--- src/rtl/cpu_pkg.sv ---
// Shared opcode, state and ALU-control definitions for the hardwired control unit.
package cpu_pkg;

    localparam logic [4:0] OP_ADD  = 5'b00011;
    localparam logic [4:0] OP_SUB  = 5'b00100;
    localparam logic [4:0] OP_AND  = 5'b00101;
    localparam logic [4:0] OP_OR   = 5'b00110;
    localparam logic [4:0] OP_ROR  = 5'b00111;
    localparam logic [4:0] OP_ROL  = 5'b01000;
    localparam logic [4:0] OP_SHR  = 5'b01001;
    localparam logic [4:0] OP_SHRA = 5'b01010;
    localparam logic [4:0] OP_SHL  = 5'b01011;
    localparam logic [4:0] OP_DIV  = 5'b01111;
    localparam logic [4:0] OP_MUL  = 5'b10000;
    localparam logic [4:0] OP_NEG  = 5'b10001;
    localparam logic [4:0] OP_NOT  = 5'b10010;
    localparam logic [4:0] OP_NOP  = 5'b11010;
    localparam logic [4:0] OP_HALT = 5'b11011;

    typedef enum logic [3:0] {
        ST_T0   = 4'd0,
        ST_T1   = 4'd1,
        ST_T2   = 4'd2,
        ST_T3   = 4'd3,
        ST_T4   = 4'd4,
        ST_T5   = 4'd5,
        ST_T6   = 4'd6,
        ST_HALT = 4'd15
    } state_t;

    typedef enum logic [2:0] {
        CLS_BINARY,
        CLS_UNARY,
        CLS_MULDIV,
        CLS_NOP,
        CLS_HALT,
        CLS_ILLEGAL
    } op_class_t;

    localparam int ALU_INCPC = 0;
    localparam int ALU_ADD   = 1;
    localparam int ALU_SUB   = 2;
    localparam int ALU_AND   = 3;
    localparam int ALU_OR    = 4;
    localparam int ALU_SHR   = 5;
    localparam int ALU_SHRA  = 6;
    localparam int ALU_SHL   = 7;
    localparam int ALU_ROR   = 8;
    localparam int ALU_ROL   = 9;
    localparam int ALU_NEG   = 10;
    localparam int ALU_NOT   = 11;
    localparam int ALU_MUL   = 12;
    localparam int ALU_DIV   = 13;

    // Group opcodes by the shape of their execute sequence.
    function automatic op_class_t op_class(input logic [4:0] op);
        case (op)
            OP_ADD, OP_SUB, OP_AND, OP_OR, OP_SHR,
            OP_SHRA, OP_SHL, OP_ROR, OP_ROL:  op_class = CLS_BINARY;
            OP_NEG, OP_NOT:                   op_class = CLS_UNARY;
            OP_MUL, OP_DIV:                   op_class = CLS_MULDIV;
            OP_NOP:                           op_class = CLS_NOP;
            OP_HALT:                          op_class = CLS_HALT;
            default:                          op_class = CLS_ILLEGAL;
        endcase
    endfunction

    // ALU control bit selected by an opcode; IncPC for anything without an ALU op.
    function automatic logic [3:0] alu_index(input logic [4:0] op);
        case (op)
            OP_ADD:  alu_index = 4'(ALU_ADD);
            OP_SUB:  alu_index = 4'(ALU_SUB);
            OP_AND:  alu_index = 4'(ALU_AND);
            OP_OR:   alu_index = 4'(ALU_OR);
            OP_SHR:  alu_index = 4'(ALU_SHR);
            OP_SHRA: alu_index = 4'(ALU_SHRA);
            OP_SHL:  alu_index = 4'(ALU_SHL);
            OP_ROR:  alu_index = 4'(ALU_ROR);
            OP_ROL:  alu_index = 4'(ALU_ROL);
            OP_NEG:  alu_index = 4'(ALU_NEG);
            OP_NOT:  alu_index = 4'(ALU_NOT);
            OP_MUL:  alu_index = 4'(ALU_MUL);
            OP_DIV:  alu_index = 4'(ALU_DIV);
            default: alu_index = 4'(ALU_INCPC);
        endcase
    endfunction

endpackage

--- src/rtl/reg_select.sv ---
// 4-to-N one-hot register strobe decoder with enable.
module reg_select #(
    parameter int N = 16
) (
    input  logic         en,
    input  logic [3:0]   sel,
    output logic [N-1:0] onehot
);

    // Drive the selected register strobe only while enabled.
    always_comb begin
        onehot = '0;
        if (en) begin
            onehot[sel] = 1'b1;
        end
    end

endmodule

--- src/rtl/control_sequencer.sv ---
// Hardwired Moore control unit: fetch (T0-T2) and execute (T3-T6) strobe sequencing.
//
// state | meaning
// ------+----------------------------------------------------------------
// T0    | PC -> MAR, Z <= PC+1; silent while stalled waiting for run
// T1    | Z -> PC, memory read into MDR
// T2    | MDR -> IR
// T3    | first execute step (operand fetch / unary op / NOP / dispatch)
// T4    | ALU op (binary, mul/div) or unary write-back
// T5    | binary write-back, or LO write for mul/div
// T6    | HI write for mul/div
// HALT  | all strobes off, halted=1 until clear
module control_sequencer
    import cpu_pkg::*;
#(
    parameter int NREGS = 16,
    parameter int ALU_W = 14
) (
    input  logic              clock,
    input  logic              clear,
    input  logic              run,
    input  logic [31:0]       IR,
    output logic [NREGS-1:0]  Rin,
    output logic [NREGS-1:0]  Rout,
    output logic              PCout,
    output logic              PCin,
    output logic              IRin,
    output logic              MARin,
    output logic              MDRin,
    output logic              MDRout,
    output logic              Yin,
    output logic              Zin,
    output logic              Zlowout,
    output logic              Zhighout,
    output logic              HIin,
    output logic              LOin,
    output logic              Read,
    output logic [ALU_W-1:0]  alu_ctl,
    output logic              halted,
    output logic              illegal,
    output logic [3:0]        state
);

    state_t     state_q, state_d;
    logic       stall_q;
    logic       illegal_q;
    op_class_t  cls;
    logic [3:0] alu_idx;
    logic [3:0] ra, rb, rc;
    logic       rin_en, rout_en;
    logic [3:0] rin_sel, rout_sel;
    logic       unused_ir;

    assign ra        = IR[26:23];
    assign rb        = IR[22:19];
    assign rc        = IR[18:15];
    assign cls       = op_class(IR[31:27]);
    assign alu_idx   = alu_index(IR[31:27]);
    assign unused_ir = ^IR[14:0];

    // stall_q marks a T0 cycle entered from a T0 in which run was low; those
    // cycles issue no strobes so the held-off fetch has no side effects.
    always_ff @(posedge clock) begin
        if (clear) begin
            state_q   <= ST_T0;
            stall_q   <= 1'b0;
            illegal_q <= 1'b0;
        end else begin
            state_q <= state_d;
            stall_q <= (state_q == ST_T0) && !run;
            if (state_q == ST_T3 && cls == CLS_ILLEGAL) begin
                illegal_q <= 1'b1;
            end
        end
    end

    // Next-state and strobe decode from the state register and IR.
    always_comb begin
        state_d  = state_q;
        rin_en   = 1'b0;
        rin_sel  = ra;
        rout_en  = 1'b0;
        rout_sel = rb;
        PCout    = 1'b0;
        PCin     = 1'b0;
        IRin     = 1'b0;
        MARin    = 1'b0;
        MDRin    = 1'b0;
        MDRout   = 1'b0;
        Yin      = 1'b0;
        Zin      = 1'b0;
        Zlowout  = 1'b0;
        Zhighout = 1'b0;
        HIin     = 1'b0;
        LOin     = 1'b0;
        Read     = 1'b0;
        alu_ctl  = '0;
        halted   = 1'b0;
        case (state_q)
            ST_T0: begin
                if (!stall_q) begin
                    PCout              = 1'b1;
                    MARin              = 1'b1;
                    Zin                = 1'b1;
                    alu_ctl[ALU_INCPC] = 1'b1;
                end
                if (run) state_d = ST_T1;
            end
            ST_T1: begin
                Zlowout = 1'b1;
                PCin    = 1'b1;
                Read    = 1'b1;
                MDRin   = 1'b1;
                state_d = ST_T2;
            end
            ST_T2: begin
                MDRout  = 1'b1;
                IRin    = 1'b1;
                state_d = ST_T3;
            end
            ST_T3: begin
                case (cls)
                    CLS_BINARY: begin
                        rout_en = 1'b1;
                        Yin     = 1'b1;
                        state_d = ST_T4;
                    end
                    CLS_UNARY: begin
                        rout_en = 1'b1;
                        alu_ctl = ALU_W'(1) << alu_idx;
                        Zin     = 1'b1;
                        state_d = ST_T4;
                    end
                    CLS_MULDIV: begin
                        rout_en  = 1'b1;
                        rout_sel = ra;
                        Yin      = 1'b1;
                        state_d  = ST_T4;
                    end
                    CLS_NOP:  state_d = ST_T0;
                    default:  state_d = ST_HALT;
                endcase
            end
            ST_T4: begin
                case (cls)
                    CLS_BINARY: begin
                        rout_en  = 1'b1;
                        rout_sel = rc;
                        alu_ctl  = ALU_W'(1) << alu_idx;
                        Zin      = 1'b1;
                        state_d  = ST_T5;
                    end
                    CLS_UNARY: begin
                        Zlowout = 1'b1;
                        rin_en  = 1'b1;
                        state_d = ST_T0;
                    end
                    CLS_MULDIV: begin
                        rout_en = 1'b1;
                        alu_ctl = ALU_W'(1) << alu_idx;
                        Zin     = 1'b1;
                        state_d = ST_T5;
                    end
                    default: state_d = ST_T0;
                endcase
            end
            ST_T5: begin
                case (cls)
                    CLS_BINARY: begin
                        Zlowout = 1'b1;
                        rin_en  = 1'b1;
                        state_d = ST_T0;
                    end
                    CLS_MULDIV: begin
                        Zlowout = 1'b1;
                        LOin    = 1'b1;
                        state_d = ST_T6;
                    end
                    default: state_d = ST_T0;
                endcase
            end
            ST_T6: begin
                Zhighout = 1'b1;
                HIin     = 1'b1;
                state_d  = ST_T0;
            end
            ST_HALT: begin
                halted  = 1'b1;
                state_d = ST_HALT;
            end
            default: state_d = ST_T0;
        endcase
    end

    reg_select #(.N(NREGS)) u_rin_sel (
        .en     (rin_en),
        .sel    (rin_sel),
        .onehot (Rin)
    );

    reg_select #(.N(NREGS)) u_rout_sel (
        .en     (rout_en),
        .sel    (rout_sel),
        .onehot (Rout)
    );

    assign illegal = illegal_q;
    assign state   = state_q;

endmodule

--- config.mk ---
export PLATFORM = ihp-sg13g2
export DESIGN_NAME = control_sequencer
export DESIGN_NICKNAME = d
export VERILOG_FILES = /design/src/rtl/cpu_pkg.sv /design/src/rtl/reg_select.sv /design/src/rtl/control_sequencer.sv
export SDC_FILE = /design/constraint.sdc
export NUM_CORES = 1
export LEC_CHECK = 0
export ABC_AREA = 1
export BUFFER_PORTS_ARGS = -buffer_cell sg13g2_buf_1
export CAP_MARGIN = 20
export CORE_ASPECT_RATIO = 0.8
export CORE_MARGIN = 24
export CORE_UTILIZATION = 40
export CTS_CLUSTER_DIAMETER = 80
export DETAILED_ROUTE_END_ITERATION = 10
export GPL_ROUTABILITY_DRIVEN = 0
export GPL_TIMING_DRIVEN = 0
export PLACE_DENSITY = 0.78
export SKIP_LAST_GASP = 1
export SLEW_MARGIN = 20
export SYNTH_ARGS = -nofsm -noshare
export SYNTH_HDL_FRONTEND = slang
export SYNTH_HIERARCHICAL = 1
export SYNTH_SLANG_ARGS = --single-unit
--- constraint.sdc ---
create_clock -name clock -period 1.2 [get_ports clock]
set_input_delay 0.18 -clock clock [delete_from_list [all_inputs] [get_ports clock]]
set_output_delay 0.18 -clock clock [all_outputs]
set_load 0.05 [all_outputs]
==> results of run 1 <==
## synth_stat cells
| cell | instances |
|---|---|
| a21oi_1 | 8 |
| a21oi_2 | 1 |
| a22oi_1 | 2 |
| buf_1 | 6 |
| buf_2 | 1 |
| buf_4 | 1 |
| buf_8 | 1 |
| dfrbpq_1 | 6 |
| inv_1 | 25 |
| inv_2 | 7 |
| inv_4 | 3 |
| nand2_1 | 19 |
| nand2_2 | 9 |
| nand2b_1 | 3 |
| nand3_1 | 22 |
| nand3b_1 | 3 |
| nand4_1 | 2 |
| nor2_1 | 67 |
| nor2_2 | 5 |
| nor2b_1 | 24 |
| nor2b_2 | 1 |
| nor3_1 | 9 |
| nor3_2 | 1 |
| nor4_1 | 3 |
| nor4_2 | 2 |
| o21ai_1 | 2 |
| tiehi | 1 |
## repair_timing
action                     CTS
resized for setup          199
setup endpoints to repair   53
pin swaps                   47
setup buffers               55
## cell families after synthesis
logic type | Yosys count | share of synthesized area, %
and+or+nand+nor | 170 | 66.53
DFF | 6 | 13.32
other | 1 | 0.3290
AOI/OAI and AO/OA | 13 | 5.753
buffers and inverters | 44 | 14.06
## stage by stage
stage	area [um^2]	util, %	hold slack [ps]	setup slack [ps]	setup TNS, ps
2_1_floorplan	2449	-	232.7	-445.9	-13430
3_3_place_gp	3059	61.26	291.2	-677.9	-22150
3_5_place_dp	3074	61.56	288.0	-779.4	-26790
4_1_cts	4605	92.22	184.2	-380.6	-13690
==> results.sh, run 1 <==
export IMPL_status="aborted with a tool error"
export IMPL_stop_stage="global routing"
export IMPL_error="[ERROR DPL-0038] Utilization greater than 100%, impossible to legalize"
export IMPL_fp_row_count=16
export IMPL_cts_hold_fix_buffers=0
export IMPL_worst_ep_kind="top-level output"
export IMPL_clock_path_buffers=2
export IMPL_yosysUniqueCellTypes=27
export IMPL_yosys_top_cells_area="nor2_1, dfrbpq_1, nor2b_1"
export IMPL_cts_buffers=3
export IMPL_placed_cells=325
export IMPL_die_x_um=131.0
export IMPL_post_dp_hpwl_mm=6.331
export IMPL_io_buffers=84
export IMPL_die_h_um=114.4
export IMPL_yosysTopAreaCellShare_pct=22.04
export IMPL_yosysSeqAreaShare_pct=13.32
export IMPL_synth_cells=234
export IMPL_grt_max_degree=9
export IMPL_crit_endpoint="Rout[1]"
export IMPL_ys_warnings_count=5
export IMPL_ios=100
export IMPL_cts_max_level=1
export IMPL_start_util_pct=44.19
export IMPL_ys_seq_elements=6
export IMPL_yosysTopAreaCell="nor2_1"
export IMPL_cts_sinks=6
export IMPL_syn_area_per_cell_um2=9.429
export IMPL_syn_area_um2=2206
export IMPL_cts_root_buf="buf_4"
==> inputs of run 2 (changes only) <==
Settings changed: CORE_ASPECT_RATIO 0.8 to unset, CORE_UTILIZATION 40 to 25, CTS_CLUSTER_DIAMETER 80 to unset, PLACE_DENSITY 0.78 to unset, PLACE_DENSITY_LB_ADDON set to 0.15.
Clock period 1.2 ns to 1.6 ns, I/O delays scaled along.
==> results.sh, run 2 <==
export IMPL_drtIter0Drc=120
export IMPL_critPathCaptureType="output port"
export IMPL_drc=0
export IMPL_p_sw_w=0.0002729
export IMPL_die_x_um=141.9
export IMPL_die_h_um=141.9
export IMPL_clock_path_buffers=2
export IMPL_violations="negative setup slack"
export IMPL_syn_area_um2=2206
export IMPL_ys_warnings_count=5
export IMPL_fin_cells=382
export IMPL_cts_hold_fix_buffers=0
export IMPL_clk_latency_ps=160
export IMPL_layout_drive_gt1_share_pct=43.72
export IMPL_yosysTopAreaCellShare_pct=22.04
export IMPL_design_area_um2=4520
export IMPL_post_dp_hpwl_mm=6.291
export IMPL_synthFlopType="dfrbpq_1"
export IMPL_wl_mm=8.496
export IMPL_seqPwrFrac_pct=32.2
export IMPL_maxSlewViolCount=0
export IMPL_maxSlewHeadroom_pct=89.32
export IMPL_cts_sinks=6
export IMPL_cap_violations=0
export IMPL_status="complete, but fails checks"
export IMPL_avgRoutedWirePerCell_um=22.24
export IMPL_firstDrtPassIters=4
export IMPL_yosysTopAreaCell="nor2_1"
export IMPL_fp_row_count=24
export IMPL_synth_cells=234
export IMPL_ys_seq_elements=6
export IMPL_grt_max_degree=9
export IMPL_critical_path_arrival_ps=1500
export IMPL_drv_fanout=0
export IMPL_fin_nets=419
export IMPL_final_period_utilization_pct=108.6
export IMPL_finalHoldViolations=0
export IMPL_multiInputGateArea_um2=1820
export IMPL_seqCellArea_um2=301.2
export IMPL_cts_root_buf="buf_4"
export IMPL_vias_per_cell=4.948
export IMPL_timing_fmax_ghz=0.5757
export IMPL_fin_skew_ps=3.534
export IMPL_holdWs_ps=245.7
export IMPL_swShare_pct=39.33
export IMPL_tritoncts="done"
export IMPL_synthTopCellsByCount="nor2_1, inv_1, nor2b_1"
export IMPL_ant_nets=0
export IMPL_required_ps=1360
export IMPL_final_cell_mix="buf_1, buf_8, nor2_2"
export IMPL_placed_cells=325
export IMPL_combPwrFrac_pct=52.5
export IMPL_n_antenna_cell=0
export IMPL_largest_reg_flops=4
export IMPL_start_util_pct=25.98
export IMPL_synthMostInstantiatedCell="nor2_1"
export IMPL_rsz0062_at_grt="true"
export IMPL_first_global_vias=1825
export IMPL_yosys_top_cells_area="nor2_1, dfrbpq_1, nor2b_1"
export IMPL_syn_to_final_growth_pct=104.9
export IMPL_leakage_nw=298.4
export IMPL_tightestPinTransition_ps=267.8
export IMPL_syn_area_per_cell_um2=9.429
export IMPL_n_tap_cell=0
export IMPL_antenna_found_initial=0
export IMPL_critPathMaxFanout=8
export IMPL_cts_max_level=1
export IMPL_ios=100
export IMPL_criticalPathCategory="primary input to output port"
export IMPL_io_buffers=84
export IMPL_place_ws_ps=-539.7
export IMPL_clk_pin_slew_ps=30
export IMPL_hp_class="primary input to flop"
export IMPL_vias=1890
export IMPL_grt_first_pass_wirelength_mm=11.77
export IMPL_peakVddDrop_uv=2505
export IMPL_power_density_nw_per_um2=153.5
export IMPL_yosysSeqAreaShare_pct=13.32
export IMPL_cts_buffers=3
export IMPL_fin_ws_ps=-136.9
export IMPL_p_int_w=0.0004207
export IMPL_start_kind="primary input"
export IMPL_placed_area_um2=2970
export IMPL_min_period_ps=1737
export IMPL_setup_viol=33
export IMPL_power_share_clock_pct=15.3
export IMPL_fin_tns_setup_ps=-2364
export IMPL_yosysUniqueCellTypes=27
export IMPL_fillers=491
export IMPL_die_area_um2=20150
export IMPL_gr_total_overflow=0
export IMPL_layout_commonest_cell="buf_1"
export IMPL_track_usage_pct=5.219
export IMPL_core_area_um2=8491
[run 2: path summary, 6_finish.rpt]
kind / cells after the start / slack [ps] / endpoint / start
worst min register to register: 2 / 290 / illegal / illegal
worst min-delay path: 2 / 250 / state[2] / clear
worst max-delay path: 16 / -140 / Rout[11] / IR[31]
worst max register to register: 7 / 600 / illegal / state[1]
[run 2: power groups by stage]
stage	sequential, W	combinational (W)	clock, W
after floorplan	0.000235	0.000204	0
after global placement	0.000226	0.000286	0
after detailed placement	0.000226	0.000287	0
after CTS	0.000224	0.000338	0.000107
after global routing	0.000224	0.000394	0.000114
final	0.000223	0.000364	0.000106
[run 2: cell type report]
| cell class | count | area share [%] |
|---|---|---|
| Timing Repair Buffer | 140 | 42.67 |
| Buffer | 9 | 2.810 |
| Clock buffer | 3 | 0.9635 |
| Sequential cell | 6 | 6.664 |
| Multi-Input combinational cell | 183 | 40.26 |
| Inverter | 35 | 5.660 |
| Tie cell | 6 | 0.9635 |
[run 2: kinds of logic after synthesis]
| family | Yosys count | share of synthesized area, % |
|---|---|---|
| compound gates | 13 | 5.753 |
| buf+inv | 44 | 14.06 |
| flops | 6 | 13.32 |
| other cells | 1 | 0.3290 |
| simple gates | 170 | 66.53 |
[run 2: critical path, stage by stage]
cell and delay [ps]:
buf_16 60, buf_16 70, buf_16 70, buf_1 70, nand2_2 50, nand2_2 80, inv_4 30, nand3_1 80
buf_4 120, nor2b_1 90, nor2_2 60, nand2_2 60, nand3_1 110, buf_4 120, nor2_2 80, buf_8 110
[run 2: stage by stage]
| stage | util, % | total power [W] |
|---|---|---|
| global placement | 34.81 | 0.0005112 |
| floorplan | - | 0.0004398 |
| CTS | 45.58 | 0.0006684 |
| global route | 53.23 | 0.0007319 |
| finish | 53.23 | 0.0006939 |
| detailed placement | 34.98 | 0.0005127 |
[run 2: repair_timing]
action	4_1_cts	5_1_grt
pin swaps	31	28
hold endpoints to repair	0	0
endpoints found under the setup margin	43	46
resized for setup	114	82
setup buffers	32	26
[run 2: per-layer routing]
layer   vias up  share of wire (%)  global-route usage [%]  wire (um)
Metal5        -              0.035                       0          3
Metal4        2                1.3                       0        114
Metal3       20                 39                   7.796       3335
Metal2      845                 59                   13.77       5042
Metal1     1023                  -                       -          -
(Power assumes the default switching activity.)
==> inputs of run 3 (changes only) <==
Settings changed: SKIP_CTS_REPAIR_TIMING set to 1.
==> results.sh, run 3 (same netlist as run 2, synthesis figures left out) <==
export IMPL_status="complete, but fails checks"
export IMPL_violations="negative setup slack"
export IMPL_critical_path_arrival_ps=1490
export IMPL_largest_reg_flops=4
export IMPL_vias_per_cell=5.037
export IMPL_regToRegSetupSlack_ps=590
export IMPL_io_buffers=84
export IMPL_timing_fmax_ghz=0.5766
export IMPL_fin_nets=413
export IMPL_cap_violations=0
export IMPL_combPwrFrac_pct=52.4
export IMPL_n_antenna_cell=0
export IMPL_layout_commonest_cell="buf_1"
export IMPL_total_power_w=0.0006916
export IMPL_holdPathStages=2
export IMPL_placed_area_um2=2970
export IMPL_swShare_pct=39.43
export IMPL_n_tap_cell=0
export IMPL_finalHoldViolations=0
export IMPL_syn_to_final_growth_pct=102.7
export IMPL_tightestPinTransition_ps=270.6
export IMPL_wl_metal3_mm=3.310
export IMPL_fin_ws_ps=-134.3
export IMPL_fin_skew_ps=3.389
export IMPL_required_ps=1360
export IMPL_drc=0
export IMPL_die_h_um=141.9
export IMPL_post_dp_hpwl_mm=6.291
export IMPL_gr_total_overflow=0
export IMPL_r2r_start="state[0]"
export IMPL_first_global_vias=1641
export IMPL_drt_metal2_wl_mm=4.946
export IMPL_leakage_nw=299.7
export IMPL_maxSlewViolCount=0
export IMPL_start_kind="flop"
export IMPL_antenna_found_initial=0
export IMPL_criticalPathCategory="flop to output port"
export IMPL_worstReg2RegEnd="illegal"
export IMPL_wl_metal4_um=234
export IMPL_top_layer="Metal4"
export IMPL_avgRoutedWirePerCell_um=22.58
export IMPL_fillers=502
export IMPL_tritoncts="done"
export IMPL_ios=100
export IMPL_firstDrtPassIters=4
export IMPL_power_share_clock_pct=15.4
export IMPL_critPathMaxFanout=8
export IMPL_final_period_utilization_pct=108.4
export IMPL_startpoint="state[0]"
export IMPL_critPathCaptureType="output port"
export IMPL_setup_viol=30
export IMPL_cts_sinks=6
export IMPL_start_util_pct=25.98
export IMPL_clk_latency_ps=160
export IMPL_power_density_nw_per_um2=154.6
export IMPL_hp_class="primary input to flop"
export IMPL_ant_nets=0
export IMPL_wl_mm=8.490
export IMPL_cts_max_level=1
export IMPL_r2r_cells=7
export IMPL_die_x_um=141.9
export IMPL_grt_first_pass_wirelength_mm=10.38
export IMPL_drv_fanout=0
export IMPL_fp_row_count=24
export IMPL_p_int_w=0.0004186
export IMPL_track_usage_pct=4.589
export IMPL_hp_start="clear"
export IMPL_clk_pin_slew_ps=30
export IMPL_vias=1894
export IMPL_place_ws_ps=-539.7
export IMPL_cts_root_buf="buf_4"
export IMPL_min_to="state[2]"
export IMPL_grt_max_degree=9
export IMPL_clock_path_buffers=2
export IMPL_design_area_um2=4473
export IMPL_cts_buffers=3
export IMPL_seqPwrFrac_pct=32.3
export IMPL_final_cell_mix="buf_1, nor2_2, buf_8"
export IMPL_min_period_ps=1734
export IMPL_peakVddDrop_uv=2847
export IMPL_drtIter0Drc=126
export IMPL_maxSlewHeadroom_pct=89.21
export IMPL_rsz0062_at_grt="true"
export IMPL_layout_drive_gt1_share_pct=47.07
export IMPL_fin_tns_setup_ps=-2219
export IMPL_core_area_um2=8491
export IMPL_p_sw_w=0.0002727
export IMPL_die_area_um2=20150
run 3: changes by cell type in the layout (fill, tap and decap cells not counted), sizes merged:
cell and change:
buf -6
run 3: worst max-delay path by stage:
stage | to | slack [ps] | depth (start not counted)
global route | Rout[5] | -250 | 13
detailed placement | Rout[14] | -540 | 15
global placement | Rout[14] | -470 | 15
CTS | Rout[14] | -550 | 15
finish | Rout[5] | -130 | 13
floorplan | Rout[10] | -110 | 8
run 3: metrics by stage:
step / util (%) / std cells / hold WS (ps)
2_1_floorplan: - / 239 / 292.7
5_1_grt: 52.67 / 376 / 252.3
3_3_place_gp: 34.81 / 323 / 281.7
4_1_cts: 35.49 / 328 / 244.1
6_report: 52.67 / 376 / 247.3
3_5_place_dp: 34.98 / 325 / 287.4
run 3: per-layer routing:
layer   vias up  GRT usage [%]
Metal5        -              0
Metal4        0              0
Metal3       37          6.942
Metal2      845          12.00
Metal1     1012              -
run 3: power by group through the flow:
stage	combinational [W]	clock [W]	sequential, W
after global routing	0.000392	0.000114	0.000223
after floorplan	0.000204	0	0.000235
after CTS	0.000288	0.000107	0.000224
after detailed placement	0.000287	0	0.000226
after global placement	0.000286	0	0.000226
final	0.000362	0.000106	0.000223
run 3: worst max-delay path, stage by stage, from the launching register on:
cell	delay (ps)
dfrbpq_2	200
inv_2	60
nor4_2	190
inv_2	80
buf_8	90
buf_4	90
nor3_1	110
nor2_1	60
nand2_2	70
inv_1	50
nor2_2	80
inv_2	70
nor2_2	80
buf_8	100
run 3: area by class of cell:
| type | instances | area (um^2) | area share, % |
|---|---|---|---|
| flip-flops and latches | 6 | 301.2 | 6.734 |
| repair buffers | 134 | 1843 | 41.22 |
| tie cells | 6 | 43.55 | 0.9736 |
| multi-input cells | 183 | 1860 | 41.58 |
| inverters | 35 | 254.0 | 5.680 |
| clock buffers | 3 | 43.55 | 0.9736 |
| plain buffers | 9 | 127.0 | 2.840 |
==> inputs of run 4 (changes only) <==
Settings changed: ABC_AREA 1 to unset, CORE_AREA set to 24 24 115 118, CORE_MARGIN 24 to unset, CORE_UTILIZATION 25 to unset, DIE_AREA set to 0 0 139 142.
==> results.sh, run 4 <==
export IMPL_status="complete, but fails checks"
export IMPL_violations="negative setup slack"
export IMPL_die_area_um2=19740
export IMPL_fillers=519
export IMPL_required_ps=1360
export IMPL_io_buffers=82
export IMPL_clk_latency_ps=160
export IMPL_start_kind="primary input"
export IMPL_ios=100
export IMPL_die_h_um=142
export IMPL_drv_fanout=0
export IMPL_power_density_nw_per_um2=163.4
export IMPL_setup_viol=27
export IMPL_p_sw_w=0.0002382
export IMPL_critPathCaptureType="output port"
export IMPL_core_area_um2=8230
export IMPL_cp_slowest_cell="o21ai_1"
export IMPL_vias_per_cell=5.168
export IMPL_tightestPinTransition_ps=319.0
export IMPL_largest_reg_flops=4
export IMPL_fin_nets=364
export IMPL_p_int_w=0.0004088
export IMPL_combPwrFrac_pct=49.7
export IMPL_finalHoldViolations=0
export IMPL_drtIter0Drc=88
export IMPL_critical_path_arrival_ps=1660
export IMPL_cts_root_buf="buf_4"
export IMPL_peakVddDrop_uv=2578
export IMPL_maxSlewHeadroom_pct=87.28
export IMPL_fin_tns_setup_ps=-4262
export IMPL_post_dp_hpwl_mm=6.180
export IMPL_fin_skew_ps=3.421
export IMPL_leakage_nw=301.4
export IMPL_synthMostInstantiatedCell="nor2_1"
export IMPL_clk_pin_slew_ps=30
export IMPL_cts_sinks=6
export IMPL_final_period_utilization_pct=118.5
export IMPL_synthFlopType="dfrbpq_1"
export IMPL_yosysUniqueCellTypes=28
export IMPL_maxSlewViolCount=0
export IMPL_ys_seq_elements=6
export IMPL_cp_num_cells=11
export IMPL_criticalPathCategory="primary input to output port"
export IMPL_grt_max_degree=9
export IMPL_die_x_um=139
export IMPL_wl_mm=8.285
export IMPL_hp_class="primary input to flop"
export IMPL_syn_area_per_cell_um2=10.43
export IMPL_first_global_vias=1529
export IMPL_cts_max_level=1
export IMPL_vias=1690
export IMPL_total_power_w=0.0006474
export IMPL_cts_buffers=3
export IMPL_start_util_pct=22.69
export IMPL_avgRoutedWirePerCell_um=25.34
export IMPL_yosysTopAreaCell="dfrbpq_1"
export IMPL_timing_fmax_ghz=0.5274
export IMPL_power_share_clock_pct=16.3
export IMPL_fp_row_count=24
export IMPL_clock_path_buffers=2
export IMPL_track_usage_pct=4.669
export IMPL_cpLargestDelayFamily="simple AND/OR/NAND/NOR gates"
export IMPL_crit_top_cell="buf_8"
export IMPL_utilization_pct=48.15
export IMPL_yosysTopAreaCellShare_pct=15.75
export IMPL_syn_to_final_growth_pct=112.2
export IMPL_cap_violations=0
export IMPL_r2r_cells=7
export IMPL_placed_cells=273
export IMPL_tritoncts="done"
export IMPL_holdPathStages=2
export IMPL_synthTopCellsByCount="nor2_1, nor3_1, a21oi_1, nand2_1, nand2b_1"
export IMPL_fin_cells=327
export IMPL_path_buf_inv=5
export IMPL_n_antenna_cell=0
export IMPL_drc=0
export IMPL_grt_first_pass_wirelength_mm=10.24
export IMPL_antenna_found_initial=0
export IMPL_rsz0062_at_grt="true"
export IMPL_gr_total_overflow=0
export IMPL_layout_drive_gt1_share_pct=35.47
export IMPL_crit_chain="buf_1, buf_8, buf_2, nand2_2, and3_2, or2_2, o21ai_1, nand3b_1, buf_4, nor3_2, buf_8"
export IMPL_yosys_top_cells_area="dfrbpq_1, nor2_1, nor3_1"
export IMPL_min_period_ps=1896
export IMPL_syn_area_um2=1867
export IMPL_yosysSeqAreaShare_pct=15.75
export IMPL_layout_commonest_cell="buf_1"
export IMPL_seqPwrFrac_pct=34.0
export IMPL_swShare_pct=36.80
export IMPL_ys_warnings_count=5
export IMPL_critPathMaxFanout=8
export IMPL_n_tap_cell=0
export IMPL_ant_nets=0
export IMPL_place_ws_ps=-715.5
export IMPL_firstDrtPassIters=4
export IMPL_synth_cells=179
export IMPL_fin_ws_ps=-296.1
export IMPL_final_cell_mix="buf_1, buf_8, nor2_1"
export IMPL_cpPeakStageDelay_ps=280
-- run 4: cell count changes after synthesis, moves of 6 or more --
| cell | before | now |
|---|---|---|
| nand2_1 | 19 | 12 |
| inv_1 | 25 | 8 |
| nor2b_1 | 24 | 11 |
| inv_2 | 7 | 0 |
| nand3_1 | 22 | 5 |
| nor2_1 | 67 | 39 |
| nor3_1 | 9 | 15 |
| nand2b_1 | 3 | 12 |
| nand2_2 | 9 | 0 |
| o21ai_1 | 2 | 10 |
| or2_1 | 0 | 6 |
-- run 4: layout make-up --
class / count / area, um^2 / share of cell area, %
buffer: 12 / 206.8 / 5.220
multi-input combinational: 152 / 1602 / 40.43
inverter: 8 / 45.36 / 1.145
tie: 6 / 43.55 / 1.099
clock buffer: 3 / 43.55 / 1.099
sequential: 6 / 299.4 / 7.555
timing repair buffer: 140 / 1722 / 43.45
-- run 4: cells by family after synthesis --
logic type | after synthesis | share of synthesized area [%]
other cells | 1 | 0.3888
xor+xnor | 1 | 0.7776
buf+inv | 20 | 9.622
simple gates | 121 | 57.93
compound gates | 30 | 15.54
flops | 6 | 15.75
-- run 4: layer usage --
layer	wire, um	vias to the layer above	global-route usage [%]
Metal5	0	-	0
Metal4	126	0	0
Metal3	3444	14	7.761
Metal2	4714	775	11.36
Metal1	-	901	-
-- run 4: path summary, 6_finish.rpt --
path	start	end	slack [ps]
worst max-delay path	IR[29]	Rout[2]	-300
worst min-delay path	clear	illegal	220
worst max register to register	state[1]	state[1]	520
worst min register to register	illegal	illegal	290
-- run 4: power groups by stage --
stage	logic, W	clock network, W	registers (W)
after floorplan	0.000173	0	0.000235
after global placement	0.000247	0	0.000227
after detailed placement	0.000259	0	0.000220
after CTS	0.000260	0.000107	0.000218
after global routing	0.000348	0.000115	0.000220
final	0.000322	0.000106	0.000220
-- run 4: through the flow --
| step | cell area, um^2 | hold slack [ps] |
|---|---|---|
| floorplan | 2023 | 292.7 |
| global placement | 2618 | 277.5 |
| detailed placement | 2669 | 283.0 |
| CTS | 2713 | 229.1 |
| global route | 3963 | 243.0 |
| finish | 3963 | 222.5 |
